### src/rtl/mc_ctrl_pkg.sv
// Shared encodings for the multi-cycle CPU control FSM: states, opcodes, functs,
// ALU codes, mux selects and the decoded control-word layout.
package mc_ctrl_pkg;

  localparam int unsigned STATE_W    = 4;
  localparam int unsigned OP_W       = 6;
  localparam int unsigned FUNCT_W    = 6;
  localparam int unsigned ALU_CTRL_W = 4;
  localparam int unsigned SRC_B_W    = 2;
  localparam int unsigned PC_SRC_W   = 2;

  typedef enum logic [STATE_W-1:0] {
    S_RESET    = 4'd0,
    S_FETCH    = 4'd1,
    S_DECODE   = 4'd2,
    S_MEM_ADDR = 4'd3,
    S_MEM_RD   = 4'd4,
    S_MEM_WB   = 4'd5,
    S_MEM_WR   = 4'd6,
    S_R_EXEC   = 4'd7,
    S_R_WB     = 4'd8,
    S_BRANCH   = 4'd9,
    S_JUMP     = 4'd10,
    S_I_EXEC   = 4'd11,
    S_I_WB     = 4'd12,
    S_TRAP     = 4'd15
  } state_e;

  localparam logic [OP_W-1:0] OP_RTYPE = 6'b000000;
  localparam logic [OP_W-1:0] OP_LW    = 6'b100011;
  localparam logic [OP_W-1:0] OP_SW    = 6'b101011;
  localparam logic [OP_W-1:0] OP_BEQ   = 6'b000100;
  localparam logic [OP_W-1:0] OP_BNE   = 6'b000101;
  localparam logic [OP_W-1:0] OP_J     = 6'b000010;
  localparam logic [OP_W-1:0] OP_ADDI  = 6'b001000;

  localparam logic [FUNCT_W-1:0] FN_ADD = 6'b100000;
  localparam logic [FUNCT_W-1:0] FN_SUB = 6'b100010;
  localparam logic [FUNCT_W-1:0] FN_AND = 6'b100100;
  localparam logic [FUNCT_W-1:0] FN_OR  = 6'b100101;
  localparam logic [FUNCT_W-1:0] FN_SLT = 6'b101010;

  localparam logic [ALU_CTRL_W-1:0] ALU_AND = 4'b0000;
  localparam logic [ALU_CTRL_W-1:0] ALU_OR  = 4'b0001;
  localparam logic [ALU_CTRL_W-1:0] ALU_ADD = 4'b0010;
  localparam logic [ALU_CTRL_W-1:0] ALU_SUB = 4'b0110;
  localparam logic [ALU_CTRL_W-1:0] ALU_SLT = 4'b0111;

  localparam logic [SRC_B_W-1:0] SRC_B_REG     = 2'b00;
  localparam logic [SRC_B_W-1:0] SRC_B_FOUR    = 2'b01;
  localparam logic [SRC_B_W-1:0] SRC_B_IMM     = 2'b10;
  localparam logic [SRC_B_W-1:0] SRC_B_IMM_SH2 = 2'b11;

  localparam logic [PC_SRC_W-1:0] PC_SRC_ALU    = 2'b00;
  localparam logic [PC_SRC_W-1:0] PC_SRC_ALUOUT = 2'b01;
  localparam logic [PC_SRC_W-1:0] PC_SRC_JUMP   = 2'b10;

  // One decoded control word per cycle
  typedef struct packed {
    logic                  pc_we;
    logic                  ir_we;
    logic                  mdr_we;
    logic                  ab_we;
    logic                  alu_out_we;
    logic                  mem_rd;
    logic                  mem_wr;
    logic                  iord;
    logic                  reg_we;
    logic                  reg_dst;
    logic                  mem_to_reg;
    logic                  alu_src_a;
    logic [SRC_B_W-1:0]    alu_src_b;
    logic [ALU_CTRL_W-1:0] alu_ctrl;
    logic [PC_SRC_W-1:0]   pc_src;
    logic                  done;
    logic                  illegal;
  } ctrl_t;

endpackage

### src/rtl/mc_ctrl_if.sv
// Control bundle between mc_ctrl_fsm (master) and the multi-cycle datapath/memory (slave).
interface mc_ctrl_if;
  import mc_ctrl_pkg::*;

  logic [OP_W-1:0]       opcode;
  logic [FUNCT_W-1:0]    funct;
  logic                  zero;
  logic                  mem_ready;
  logic                  pc_we;
  logic                  ir_we;
  logic                  mdr_we;
  logic                  ab_we;
  logic                  alu_out_we;
  logic                  mem_rd;
  logic                  mem_wr;
  logic                  iord;
  logic                  reg_we;
  logic                  reg_dst;
  logic                  mem_to_reg;
  logic                  alu_src_a;
  logic [SRC_B_W-1:0]    alu_src_b;
  logic [ALU_CTRL_W-1:0] alu_ctrl;
  logic [PC_SRC_W-1:0]   pc_src;
  logic                  done;
  logic                  illegal;
  logic [STATE_W-1:0]    state;

  modport master (
    input  opcode, funct, zero, mem_ready,
    output pc_we, ir_we, mdr_we, ab_we, alu_out_we, mem_rd, mem_wr, iord,
           reg_we, reg_dst, mem_to_reg, alu_src_a, alu_src_b, alu_ctrl,
           pc_src, done, illegal, state
  );

  modport slave (
    output opcode, funct, zero, mem_ready,
    input  pc_we, ir_we, mdr_we, ab_we, alu_out_we, mem_rd, mem_wr, iord,
           reg_we, reg_dst, mem_to_reg, alu_src_a, alu_src_b, alu_ctrl,
           pc_src, done, illegal, state
  );

endinterface

### src/rtl/mc_alu_dec.sv
// R-type funct decoder: maps funct to an ALU operation and flags unsupported functs.
module mc_alu_dec
  import mc_ctrl_pkg::*;
(
  input  logic [FUNCT_W-1:0]    funct,
  output logic [ALU_CTRL_W-1:0] alu_ctrl_c,
  output logic                  valid_c
);

  always_comb begin
    alu_ctrl_c = ALU_ADD;
    valid_c    = 1'b1;
    case (funct)
      FN_ADD:  alu_ctrl_c = ALU_ADD;
      FN_SUB:  alu_ctrl_c = ALU_SUB;
      FN_AND:  alu_ctrl_c = ALU_AND;
      FN_OR:   alu_ctrl_c = ALU_OR;
      FN_SLT:  alu_ctrl_c = ALU_SLT;
      default: valid_c    = 1'b0;
    endcase
  end

endmodule

### src/rtl/mc_ctrl_fsm.sv
// Multi-cycle CPU main control FSM (Moore outputs plus mem_ready/zero qualifiers).
// Define MC_CTRL_BNE_EN to decode bne (opcode 000101) through BRANCH; otherwise it traps.
module mc_ctrl_fsm
  import mc_ctrl_pkg::*;
(
  input  logic       clk,
  input  logic       rst,
  mc_ctrl_if.master  bus
);

  state_e                state_q;
  state_e                state_d;
  logic                  rst_done_q;
  ctrl_t                 ctrl_c;
  logic [ALU_CTRL_W-1:0] dec_alu_ctrl_c;
  logic                  dec_valid_c;

  mc_alu_dec u_alu_dec (
    .funct      (bus.funct),
    .alu_ctrl_c (dec_alu_ctrl_c),
    .valid_c    (dec_valid_c)
  );

  // rst_done_q holds RESET for one extra edge so FETCH starts on the second edge after release
  always_ff @(posedge clk or posedge rst) begin
    if (rst) begin
      state_q    <= S_RESET;
      rst_done_q <= 1'b0;
    end else begin
      state_q    <= state_d;
      rst_done_q <= 1'b1;
    end
  end

  always_comb begin
    state_d         = state_q;
    ctrl_c          = '0;
    ctrl_c.alu_ctrl = ALU_ADD;
    case (state_q)
      S_RESET: begin
        ctrl_c.alu_ctrl = '0;
        if (rst_done_q) state_d = S_FETCH;
      end
      S_FETCH: begin
        ctrl_c.mem_rd    = 1'b1;
        ctrl_c.alu_src_b = SRC_B_FOUR;
        ctrl_c.ir_we     = bus.mem_ready;
        ctrl_c.pc_we     = bus.mem_ready;
        if (bus.mem_ready) state_d = S_DECODE;
      end
      S_DECODE: begin
        ctrl_c.alu_src_b  = SRC_B_IMM_SH2;
        ctrl_c.ab_we      = 1'b1;
        ctrl_c.alu_out_we = 1'b1;
        case (bus.opcode)
          OP_RTYPE:     state_d = S_R_EXEC;
          OP_LW, OP_SW: state_d = S_MEM_ADDR;
          OP_BEQ:       state_d = S_BRANCH;
`ifdef MC_CTRL_BNE_EN
          OP_BNE:       state_d = S_BRANCH;
`endif
          OP_J:         state_d = S_JUMP;
          OP_ADDI:      state_d = S_I_EXEC;
          default:      state_d = S_TRAP;
        endcase
      end
      S_MEM_ADDR: begin
        ctrl_c.alu_src_a  = 1'b1;
        ctrl_c.alu_src_b  = SRC_B_IMM;
        ctrl_c.alu_out_we = 1'b1;
        state_d = (bus.opcode == OP_LW) ? S_MEM_RD : S_MEM_WR;
      end
      S_MEM_RD: begin
        ctrl_c.mem_rd = 1'b1;
        ctrl_c.iord   = 1'b1;
        ctrl_c.mdr_we = bus.mem_ready;
        if (bus.mem_ready) state_d = S_MEM_WB;
      end
      S_MEM_WB: begin
        ctrl_c.reg_we     = 1'b1;
        ctrl_c.mem_to_reg = 1'b1;
        ctrl_c.done       = 1'b1;
        state_d = S_FETCH;
      end
      S_MEM_WR: begin
        ctrl_c.mem_wr = 1'b1;
        ctrl_c.iord   = 1'b1;
        ctrl_c.done   = bus.mem_ready;
        if (bus.mem_ready) state_d = S_FETCH;
      end
      S_R_EXEC: begin
        ctrl_c.alu_src_a = 1'b1;
        ctrl_c.alu_src_b = SRC_B_REG;
        if (dec_valid_c) begin
          ctrl_c.alu_ctrl   = dec_alu_ctrl_c;
          ctrl_c.alu_out_we = 1'b1;
          state_d = S_R_WB;
        end else begin
          state_d = S_TRAP;
        end
      end
      S_R_WB: begin
        ctrl_c.reg_we  = 1'b1;
        ctrl_c.reg_dst = 1'b1;
        ctrl_c.done    = 1'b1;
        state_d = S_FETCH;
      end
      S_BRANCH: begin
        ctrl_c.alu_src_a = 1'b1;
        ctrl_c.alu_src_b = SRC_B_REG;
        ctrl_c.alu_ctrl  = ALU_SUB;
        ctrl_c.pc_src    = PC_SRC_ALUOUT;
`ifdef MC_CTRL_BNE_EN
        ctrl_c.pc_we     = (bus.opcode == OP_BNE) ? ~bus.zero : bus.zero;
`else
        ctrl_c.pc_we     = bus.zero;
`endif
        ctrl_c.done      = 1'b1;
        state_d = S_FETCH;
      end
      S_JUMP: begin
        ctrl_c.pc_src = PC_SRC_JUMP;
        ctrl_c.pc_we  = 1'b1;
        ctrl_c.done   = 1'b1;
        state_d = S_FETCH;
      end
      S_I_EXEC: begin
        ctrl_c.alu_src_a  = 1'b1;
        ctrl_c.alu_src_b  = SRC_B_IMM;
        ctrl_c.alu_out_we = 1'b1;
        state_d = S_I_WB;
      end
      S_I_WB: begin
        ctrl_c.reg_we = 1'b1;
        ctrl_c.done   = 1'b1;
        state_d = S_FETCH;
      end
      S_TRAP: begin
        ctrl_c.illegal = 1'b1;
      end
      default: state_d = S_TRAP;
    endcase
  end

  assign bus.pc_we      = ctrl_c.pc_we;
  assign bus.ir_we      = ctrl_c.ir_we;
  assign bus.mdr_we     = ctrl_c.mdr_we;
  assign bus.ab_we      = ctrl_c.ab_we;
  assign bus.alu_out_we = ctrl_c.alu_out_we;
  assign bus.mem_rd     = ctrl_c.mem_rd;
  assign bus.mem_wr     = ctrl_c.mem_wr;
  assign bus.iord       = ctrl_c.iord;
  assign bus.reg_we     = ctrl_c.reg_we;
  assign bus.reg_dst    = ctrl_c.reg_dst;
  assign bus.mem_to_reg = ctrl_c.mem_to_reg;
  assign bus.alu_src_a  = ctrl_c.alu_src_a;
  assign bus.alu_src_b  = ctrl_c.alu_src_b;
  assign bus.alu_ctrl   = ctrl_c.alu_ctrl;
  assign bus.pc_src     = ctrl_c.pc_src;
  assign bus.done       = ctrl_c.done;
  assign bus.illegal    = ctrl_c.illegal;
  assign bus.state      = STATE_W'(state_q);

endmodule

### src/flat_wrapper.sv
// flat-port wrapper written by rule: the top's interface ports become plain ports
module mc_ctrl_fsm_flat import mc_ctrl_pkg::*;
  (clk, rst, bus_opcode, bus_funct, bus_zero, bus_mem_ready, bus_pc_we, bus_ir_we, bus_mdr_we, bus_ab_we, bus_alu_out_we, bus_mem_rd, bus_mem_wr, bus_iord, bus_reg_we, bus_reg_dst, bus_mem_to_reg, bus_alu_src_a, bus_alu_src_b, bus_alu_ctrl, bus_pc_src, bus_done, bus_illegal, bus_state);
  mc_ctrl_if bus_i ();
  input  logic clk;
  input  logic rst;
  input wire logic [$bits(bus_i.opcode)-1:0] bus_opcode;
  input wire logic [$bits(bus_i.funct)-1:0] bus_funct;
  input wire logic [$bits(bus_i.zero)-1:0] bus_zero;
  input wire logic [$bits(bus_i.mem_ready)-1:0] bus_mem_ready;
  output wire logic [$bits(bus_i.pc_we)-1:0] bus_pc_we;
  output wire logic [$bits(bus_i.ir_we)-1:0] bus_ir_we;
  output wire logic [$bits(bus_i.mdr_we)-1:0] bus_mdr_we;
  output wire logic [$bits(bus_i.ab_we)-1:0] bus_ab_we;
  output wire logic [$bits(bus_i.alu_out_we)-1:0] bus_alu_out_we;
  output wire logic [$bits(bus_i.mem_rd)-1:0] bus_mem_rd;
  output wire logic [$bits(bus_i.mem_wr)-1:0] bus_mem_wr;
  output wire logic [$bits(bus_i.iord)-1:0] bus_iord;
  output wire logic [$bits(bus_i.reg_we)-1:0] bus_reg_we;
  output wire logic [$bits(bus_i.reg_dst)-1:0] bus_reg_dst;
  output wire logic [$bits(bus_i.mem_to_reg)-1:0] bus_mem_to_reg;
  output wire logic [$bits(bus_i.alu_src_a)-1:0] bus_alu_src_a;
  output wire logic [$bits(bus_i.alu_src_b)-1:0] bus_alu_src_b;
  output wire logic [$bits(bus_i.alu_ctrl)-1:0] bus_alu_ctrl;
  output wire logic [$bits(bus_i.pc_src)-1:0] bus_pc_src;
  output wire logic [$bits(bus_i.done)-1:0] bus_done;
  output wire logic [$bits(bus_i.illegal)-1:0] bus_illegal;
  output wire logic [$bits(bus_i.state)-1:0] bus_state;
  assign bus_i.opcode = bus_opcode;
  assign bus_i.funct = bus_funct;
  assign bus_i.zero = bus_zero;
  assign bus_i.mem_ready = bus_mem_ready;
  assign bus_pc_we = bus_i.pc_we;
  assign bus_ir_we = bus_i.ir_we;
  assign bus_mdr_we = bus_i.mdr_we;
  assign bus_ab_we = bus_i.ab_we;
  assign bus_alu_out_we = bus_i.alu_out_we;
  assign bus_mem_rd = bus_i.mem_rd;
  assign bus_mem_wr = bus_i.mem_wr;
  assign bus_iord = bus_i.iord;
  assign bus_reg_we = bus_i.reg_we;
  assign bus_reg_dst = bus_i.reg_dst;
  assign bus_mem_to_reg = bus_i.mem_to_reg;
  assign bus_alu_src_a = bus_i.alu_src_a;
  assign bus_alu_src_b = bus_i.alu_src_b;
  assign bus_alu_ctrl = bus_i.alu_ctrl;
  assign bus_pc_src = bus_i.pc_src;
  assign bus_done = bus_i.done;
  assign bus_illegal = bus_i.illegal;
  assign bus_state = bus_i.state;
  mc_ctrl_fsm u_core (.clk(clk), .rst(rst), .bus(bus_i));
endmodule
### config.mk
export PLATFORM = ihp-sg13g2
export DESIGN_NAME = mc_ctrl_fsm_flat
export DESIGN_NICKNAME = d
export VERILOG_FILES = /design/src/rtl/mc_ctrl_pkg.sv /design/src/rtl/mc_ctrl_if.sv /design/src/rtl/mc_alu_dec.sv /design/src/rtl/mc_ctrl_fsm.sv /design/src/flat_wrapper.sv
export SDC_FILE = /design/constraint.sdc
export NUM_CORES = 1
export LEC_CHECK = 0
export ABC_CLOCK_PERIOD_IN_PS = 1100
export BUFFER_PORTS_ARGS = -buffer_cell sg13g2_buf_2
export CORE_AREA = 20 20 83 86
export CTS_CLUSTER_DIAMETER = 150
export DETAILED_ROUTE_END_ITERATION = 6
export DIE_AREA = 0 0 103 106
export PLACE_DENSITY = 0.59
export SKIP_CTS_REPAIR_TIMING = 1
export SYNTH_ARGS = -nofsm -noshare
export SYNTH_HDL_FRONTEND = slang
export SYNTH_SLANG_ARGS = --single-unit
### constraint.sdc
create_clock -name clk -period 1.1 [get_ports clk]
set_input_delay 0.22 -clock clk [delete_from_list [all_inputs] [get_ports clk]]
set_output_delay 0.22 -clock clk [all_outputs]
set_load 0.05 [all_outputs]
==> flow_summary.yaml, run 1 <==
layout:
  final_common_cell: "buf_2"
  area_growth_pct: 84.1
  fillers: 205
  final_cell_mix: "buf_2, buf_8, buf_1"
  nNetsFinal: 210
  final_util_pct: 65.0
  diodes: 0
  final_cells: 193
  drive_gt1_share_pct: 50.8
status:
  status: "finished with violations"
  violations: "setup timing"
synthesis:
  synth_seq_area_share_pct: 18.4
  ys.warnings.count: 1
  postSynthNetCount: 135
  synth_area_um2: 1330
  ys_top_cells_by_area: "dfrbpq_1, nor2_1, nor3_1"
  synth_top_area_cell: "dfrbpq_1"
  yosys_register_bits: 5
  ys_types: 31
  synth_top_area_share_pct: 18.4
  synth_flop_cell: "dfrbpq_1"
  syn-mean-instance-area_um2: 11.2
  synth_cells: 119
cts:
  numClockSinks: 5
  path_clk_slew_ns: 0.04
  cts_tree: "done"
  clockBufferDepth: 2
  clk_latency_ns: 0.14
  h-tree-depth: 1
  cts_made_buffers: 3
  cts_root_buffer: "buf_2"
sta:
  setup_viol: 7
  worstMarginPinSlew_ns: 0.220
  worst_hold_slack_ns: 0.352
  fin_ws_ns: -0.0885
  drv_fanout: 0
  skew_ns: 0.00130
  rsz0062_at_grt: "true"
  fin_crit_ns: 1.19
  fmax_mhz: 841
  drv_slew: 0
  min_period_over_period_pct: 108
  hold_viol_final: 0
  tns_ns: -0.252
  slew_headroom_pct: 91.2
power:
  ir_drop_mv: 5.93
  powerDensity_nw_per_um2: 1310
  power.leakage_nw: 107
detailed_routing:
  via_per_inst: 5.42
  vias: 1046
  ant_nets: 0
  wire_per_inst_um: 23.0
  wl_um: 4440
  drcViolationCount: 0
  drtIter0Drc: 102
  drtPass1Iterations: 4
critical_path:
  crit_family: "simple AND/OR/NAND/NOR gates"
  crit_fanout: 6
  cp-start-kind: "flop"
  critPathRequiredTime_ns: 0.88
  cp_slowest_cell: "dfrbpq_2"
  crit_buf_inv: 2
  end_kind: "output pin"
  cp_cell_sequence: "buf_4, nand2b_2, nor2_2, a21oi_1, nand2b_1, buf_8"
  cp.arrival_ns: 0.97
  path_class: "reg2out"
  critPathMaxStageDelay_ns: 0.21
global_routing:
  grt_start_max_net_pins: 9
  grt_usage_pct: 4.82
  grt_pass1_wl_um: 5900
  overflow: 0
  grt_antenna_before_repair: 0
  grt_pass1_vias: 963
floorplanning:
  floorplan.rows: 16
  design.core.area_um2: 3770
  die_y_um: 106
  boundaryPins: 42
  nWellTaps: 0
  die_width_um: 103
  die_area_um2: 10900
  start_util_pct: 35.3
placed_design:
  place_ws_ns: -0.0147
  place.gp.congestion: 0.514
  place_inst: 174
  dpl.hpwl_um: 3330
  numPortBuffers: 40
worst_hold_path:
  hold_path.class: "reg2reg"
job:
  cap_violations: 0
## path summary, 6_finish.rpt
| kind | slack (ns) | from | to | depth (start not counted) |
|---|---|---|---|---|
| worst max-delay path | -0.09 | u_core.bus.state[2]$_DFFE_PP0P_ | bus_pc_we | 6 |
| worst min-delay path | 0.35 | u_core.rst_done_q$_DFF_PP0_ | u_core.bus.state[2]$_DFFE_PP0P_ | 2 |
| worst max register to register | 0.04 | u_core.bus.state[1]$_DFFE_PP0P_ | u_core.bus.state[1]$_DFFE_PP0P_ | 7 |
| worst min register to register | 0.35 | u_core.rst_done_q$_DFF_PP0_ | u_core.bus.state[2]$_DFFE_PP0P_ | 2 |
| max in group asynchronous | 0.70 | rst | u_core.bus.state[3]$_DFFE_PP0P_ | 2 |
| min in group asynchronous | 0.38 | rst | u_core.bus.state[0]$_DFFE_PP0P_ | 2 |
## tightest hold or removal path, delay by kind of cell (launching register included)
family | cells | cell delay, ns
AO/OA/AOI/OAI | 2 | 0.14
flip-flops | 1 | 0.18
## synth_stat cells (all sizes together), types with 2 or more instances
| library cell | number |
|---|---|
| and2 | 4 |
| nand2b | 9 |
| nand2 | 8 |
| dfrbpq | 5 |
| a22oi | 4 |
| buf | 9 |
| a21oi | 11 |
| inv | 7 |
| nor2 | 18 |
| nor2b | 2 |
| nand3 | 2 |
| or2 | 6 |
| a221oi | 3 |
| nor3 | 12 |
| o21ai | 9 |
## state kept, by name, indices dropped and copies added (netlist names)
name and count:
u_core.bus.state 4, u_core.rst_done_q 1
## final cells by class
class / instances / area, µm² / share of cell area, %
Sequential cell: 5 / 252 / 10.3
Inverter: 7 / 63.5 / 2.59
Clock inverter: 1 / 5.44 / 0.222
Clock buffer: 3 / 27.2 / 1.11
Multi-Input combinational cell: 96 / 1040 / 42.4
Tie cell: 2 / 14.5 / 0.591
Timing Repair Buffer: 79 / 1050 / 42.9
## cell families after synthesis
logic type	count (synthesis)	synth area share [%]
AO/OA/AOI/OAI	28	21.5
buffers and inverters	16	13.2
XOR/XNOR	2	2.18
flip-flops	5	18.4
AND/OR/NAND/NOR	65	42.3
other	2	1.09
multiplexers	1	1.36
## power breakdown
| part | internal [mW] | total (mW) | switching [mW] |
|---|---|---|---|
| clock network | 0.0561 | 0.0996 | 0.0435 |
| registers | 0.369 | 0.426 | 0.0571 |
| logic | 1.25 | 2.69 | 1.45 |
## metrics by stage
step	power (mW)	instance area, µm²
after floorplan	1.88	1430
after global placement	2.31	1840
after detailed placement	2.32	1840
after CTS	2.43	1870
after global routing	3.40	2450
final	3.22	2450
## per-layer routing
layer / share of wire [%] / global-route usage (%) / up-vias / routed length (µm)
Metal3: 35 / 6.68 / 18 / 1570
Metal1: - / - / 555 / -
Metal5: 0 / 0 / - / 0
Metal2: 63 / 13.7 / 473 / 2780
Metal4: 1.8 / 0 / 0 / 81
Power figures use the tool's default switching activity.
==> run 2, diff against run 1 <==
--- a/config.mk
+++ b/config.mk
@@ -5,14 +5,16 @@
 export SDC_FILE = /design/constraint.sdc
 export NUM_CORES = 1
 export LEC_CHECK = 0
+export ABC_AREA = 1
 export ABC_CLOCK_PERIOD_IN_PS = 1100
 export BUFFER_PORTS_ARGS = -buffer_cell sg13g2_buf_2
-export CORE_AREA = 20 20 83 86
+export CORE_MARGIN = 20
+export CORE_UTILIZATION = 30
 export CTS_CLUSTER_DIAMETER = 150
 export DETAILED_ROUTE_END_ITERATION = 6
-export DIE_AREA = 0 0 103 106
-export PLACE_DENSITY = 0.59
+export PLACE_DENSITY = 0.55
 export SKIP_CTS_REPAIR_TIMING = 1
+export SLEW_MARGIN = 20
 export SYNTH_ARGS = -nofsm -noshare
 export SYNTH_HDL_FRONTEND = slang
 export SYNTH_SLANG_ARGS = --single-unit
==> run 2 against run 1 <==
  * Die area fell by 3.8%
  * Critical path depth up 1
  * Routed wire length decreased by 16%
  * Register-to-register slack lost 0.08 ns
  * Clock skew up 0.0010 ns
  * First-iteration DRC count is 32% lower
  * The flow still finishes with violations (setup timing)
  * Sequential share of layout area increased by 1.8 points
  * Flip-flop and latch count stayed put
  * Design area down 15%
==> flow_summary.yaml, run 2 <==
cts:
  clk_latency_ns: 0.14
  h-tree-depth: 1
  cts_root_buffer: "buf_2"
  cts_made_buffers: 3
  clockBufferDepth: 2
  path_clk_slew_ns: 0.04
  cts_tree: "done"
  numClockSinks: 5
detailed_routing:
  ant_nets: 0
  wl_um: 3740
  wl_metal3_um: 1580
  drtPass1Iterations: 4
  vias: 920
  wl_metal4_um: 72
  wire_per_inst_um: 19.6
  drcViolationCount: 0
  drtIter0Drc: 69
  drt-metal2-wl_um: 2090
  via_per_inst: 4.82
sta:
  tns_ns: -0.976
  min_period_over_period_pct: 115
  fmax_mhz: 790
  worst_hold_slack_ns: 0.378
  drv_fanout: 0
  drv_slew: 0
  fin_crit_ns: 1.27
  hold_viol_final: 0
  skew_ns: 0.00235
  setup_viol: 15
  worstMarginPinSlew_ns: 0.144
  fin_ws_ns: -0.166
  rsz0062_at_grt: "true"
  slew_headroom_pct: 94.3
synthesis:
  synthTopCellsByCount: "nand2_1, nor2_1, inv_1"
  postSynthNetCount: 138
  ys.warnings.count: 1
  synth_area_um2: 1170
  ys_types: 22
  yosys_register_bits: 5
  syn-mean-instance-area_um2: 9.61
  synth_cells: 122
  synth_flop_cell: "dfrbpq_1"
  synth_top_area_share_pct: 20.9
  synth_seq_area_share_pct: 20.9
  ys_top_cells_by_area: "dfrbpq_1, nand2_1, nor2_1"
  synth_top_area_cell: "dfrbpq_1"
  synth_most_common_cell: "nand2_1"
job:
  cap_violations: 0
placed_design:
  place.gp.congestion: 0.536
  place_inst: 167
  place_area_um2: 1630
  dpl.hpwl_um: 3090
  place_ws_ns: -0.0323
  numPortBuffers: 40
status:
  violations: "setup timing"
  status: "finished with violations"
global_routing:
  grt_usage_pct: 4.69
  grt_start_max_net_pins: 8
  overflow: 0
  grt_pass1_wl_um: 5560
  grt_pass1_vias: 908
  grt_antenna_before_repair: 0
worst_hold_path:
  hold_path.class: "in2async"
power:
  power.internal_mw: 1.34
  combPwrFrac_pct: 80.1
  swShare_pct: 51.1
  p_clk_share_pct: 3.6
  powerDensity_nw_per_um2: 1320
  pwr-share-seq_pct: 16.3
  finalPower_mw: 2.74
  p_sw_mw: 1.40
  power.leakage_nw: 104
  ir_drop_mv: 39.9
critical_path:
  crit_family: "simple AND/OR/NAND/NOR gates"
  path_common_cell: "nor2_2"
  critPathMaxStageDelay_ns: 0.21
  end_kind: "output pin"
  crit_fanout: 4
  path_class: "reg2out"
  cp.arrival_ns: 1.05
  cp_slowest_cell: "dfrbpq_2"
  cp-start-kind: "flop"
  crit_buf_inv: 3
  critPathRequiredTime_ns: 0.88
  cp_cell_sequence: "inv_4, nor2_2, inv_2, nor2_2, nand4_1, o21ai_1, buf_4"
layout:
  final_cells: 191
  final_area_um2: 2080
  final_common_cell: "buf_2"
  final_util_pct: 59.3
  largest_reg_flops: 4
  final_cell_mix: "buf_2, nand2_1, buf_1"
  drive_gt1_share_pct: 42.9
  nNetsFinal: 208
  area_growth_pct: 77.7
  diodes: 0
floorplanning:
  die_area_um2: 10500
  boundaryPins: 42
  floorplan.rows: 15
  nWellTaps: 0
  design.core.area_um2: 3510
  die_y_um: 103
  die_width_um: 103
  start_util_pct: 33.4
run 2: cell types whose count changed after synthesis, sizes merged, moves of 5 or more:
cell / change
nor2: +5
buf: -8
inv: +13
or2: -6
a21oi: -6
nor3: -8
o21ai: -6
nand3: +6
nand2: +27
run 2: worst reg2reg max path, stage delays in order, from the launching register on:
cell and delay, ns:
dfrbpq_2 0.22, buf_8 0.09, inv_8 0.02, buf_1 0.07, nand3_1 0.06, buf_2 0.09, buf_1 0.07, nand2_1 0.06
nand2_2 0.05, nand2_2 0.08, nor3_1 0.16, nor2b_1 0.05
run 2: cells by family (layout without fill, tap and decap cells):
family	Yosys count	after routing	synth area share (%)
and+or+nand+nor	83	83	57.7
DFF	5	5	20.9
xor gates and xnor gates	1	1	1.24
other	2	2	1.24
buffers and inverters	21	90	10.5
AOI/OAI and AO/OA	10	10	8.36
run 2: metal layers:
layer / share of wire [%] / vias up / track usage (%)
Metal5: 0 / - / 0
Metal3: 42 / 11 / 7.42
Metal2: 56 / 399 / 11.9
Metal1: - / 510 / -
Metal4: 1.9 / 0 / 0
run 2: cell type report:
cell class / count / area [µm²]
Clock inverter: 1 / 5.44
Inverter: 20 / 136
Fill cell: 225 / 1430
Clock buffer: 3 / 27.2
Timing Repair Buffer: 66 / 800
Multi-Input combinational cell: 94 / 847
Tie cell: 2 / 14.5
Sequential cell: 5 / 252
run 2: worst paths after layout:
| check | startpoint | end | slack [ns] | cells past startpoint |
|---|---|---|---|---|
| max in group asynchronous | rst | u_core.bus.state[1]$_DFFE_PP0P_ | 0.70 | 2 |
| min reg2reg | u_core.bus.state[2]$_DFFE_PP0P_ | u_core.bus.state[2]$_DFFE_PP0P_ | 0.40 | 3 |
| min in group clk | bus_opcode[1] | u_core.bus.state[3]$_DFFE_PP0P_ | 0.38 | 5 |
| max reg2reg | u_core.bus.state[1]$_DFFE_PP0P_ | u_core.bus.state[1]$_DFFE_PP0P_ | -0.04 | 11 |
| min | rst | u_core.bus.state[3]$_DFFE_PP0P_ | 0.38 | 2 |
| max | u_core.bus.state[2]$_DFFE_PP0P_ | bus_alu_ctrl[0] | -0.17 | 7 |
run 2: power groups by stage:
stage	Sequential, mW	Clock [mW]	Combinational [mW]
2_1_floorplan	0.577	0	1.05
3_3_place_gp	0.468	0	1.64
3_5_place_dp	0.471	0	1.64
4_1_cts	0.468	0.102	1.64
5_1_grt	0.460	0.112	2.35
6_report	0.448	0.0986	2.20
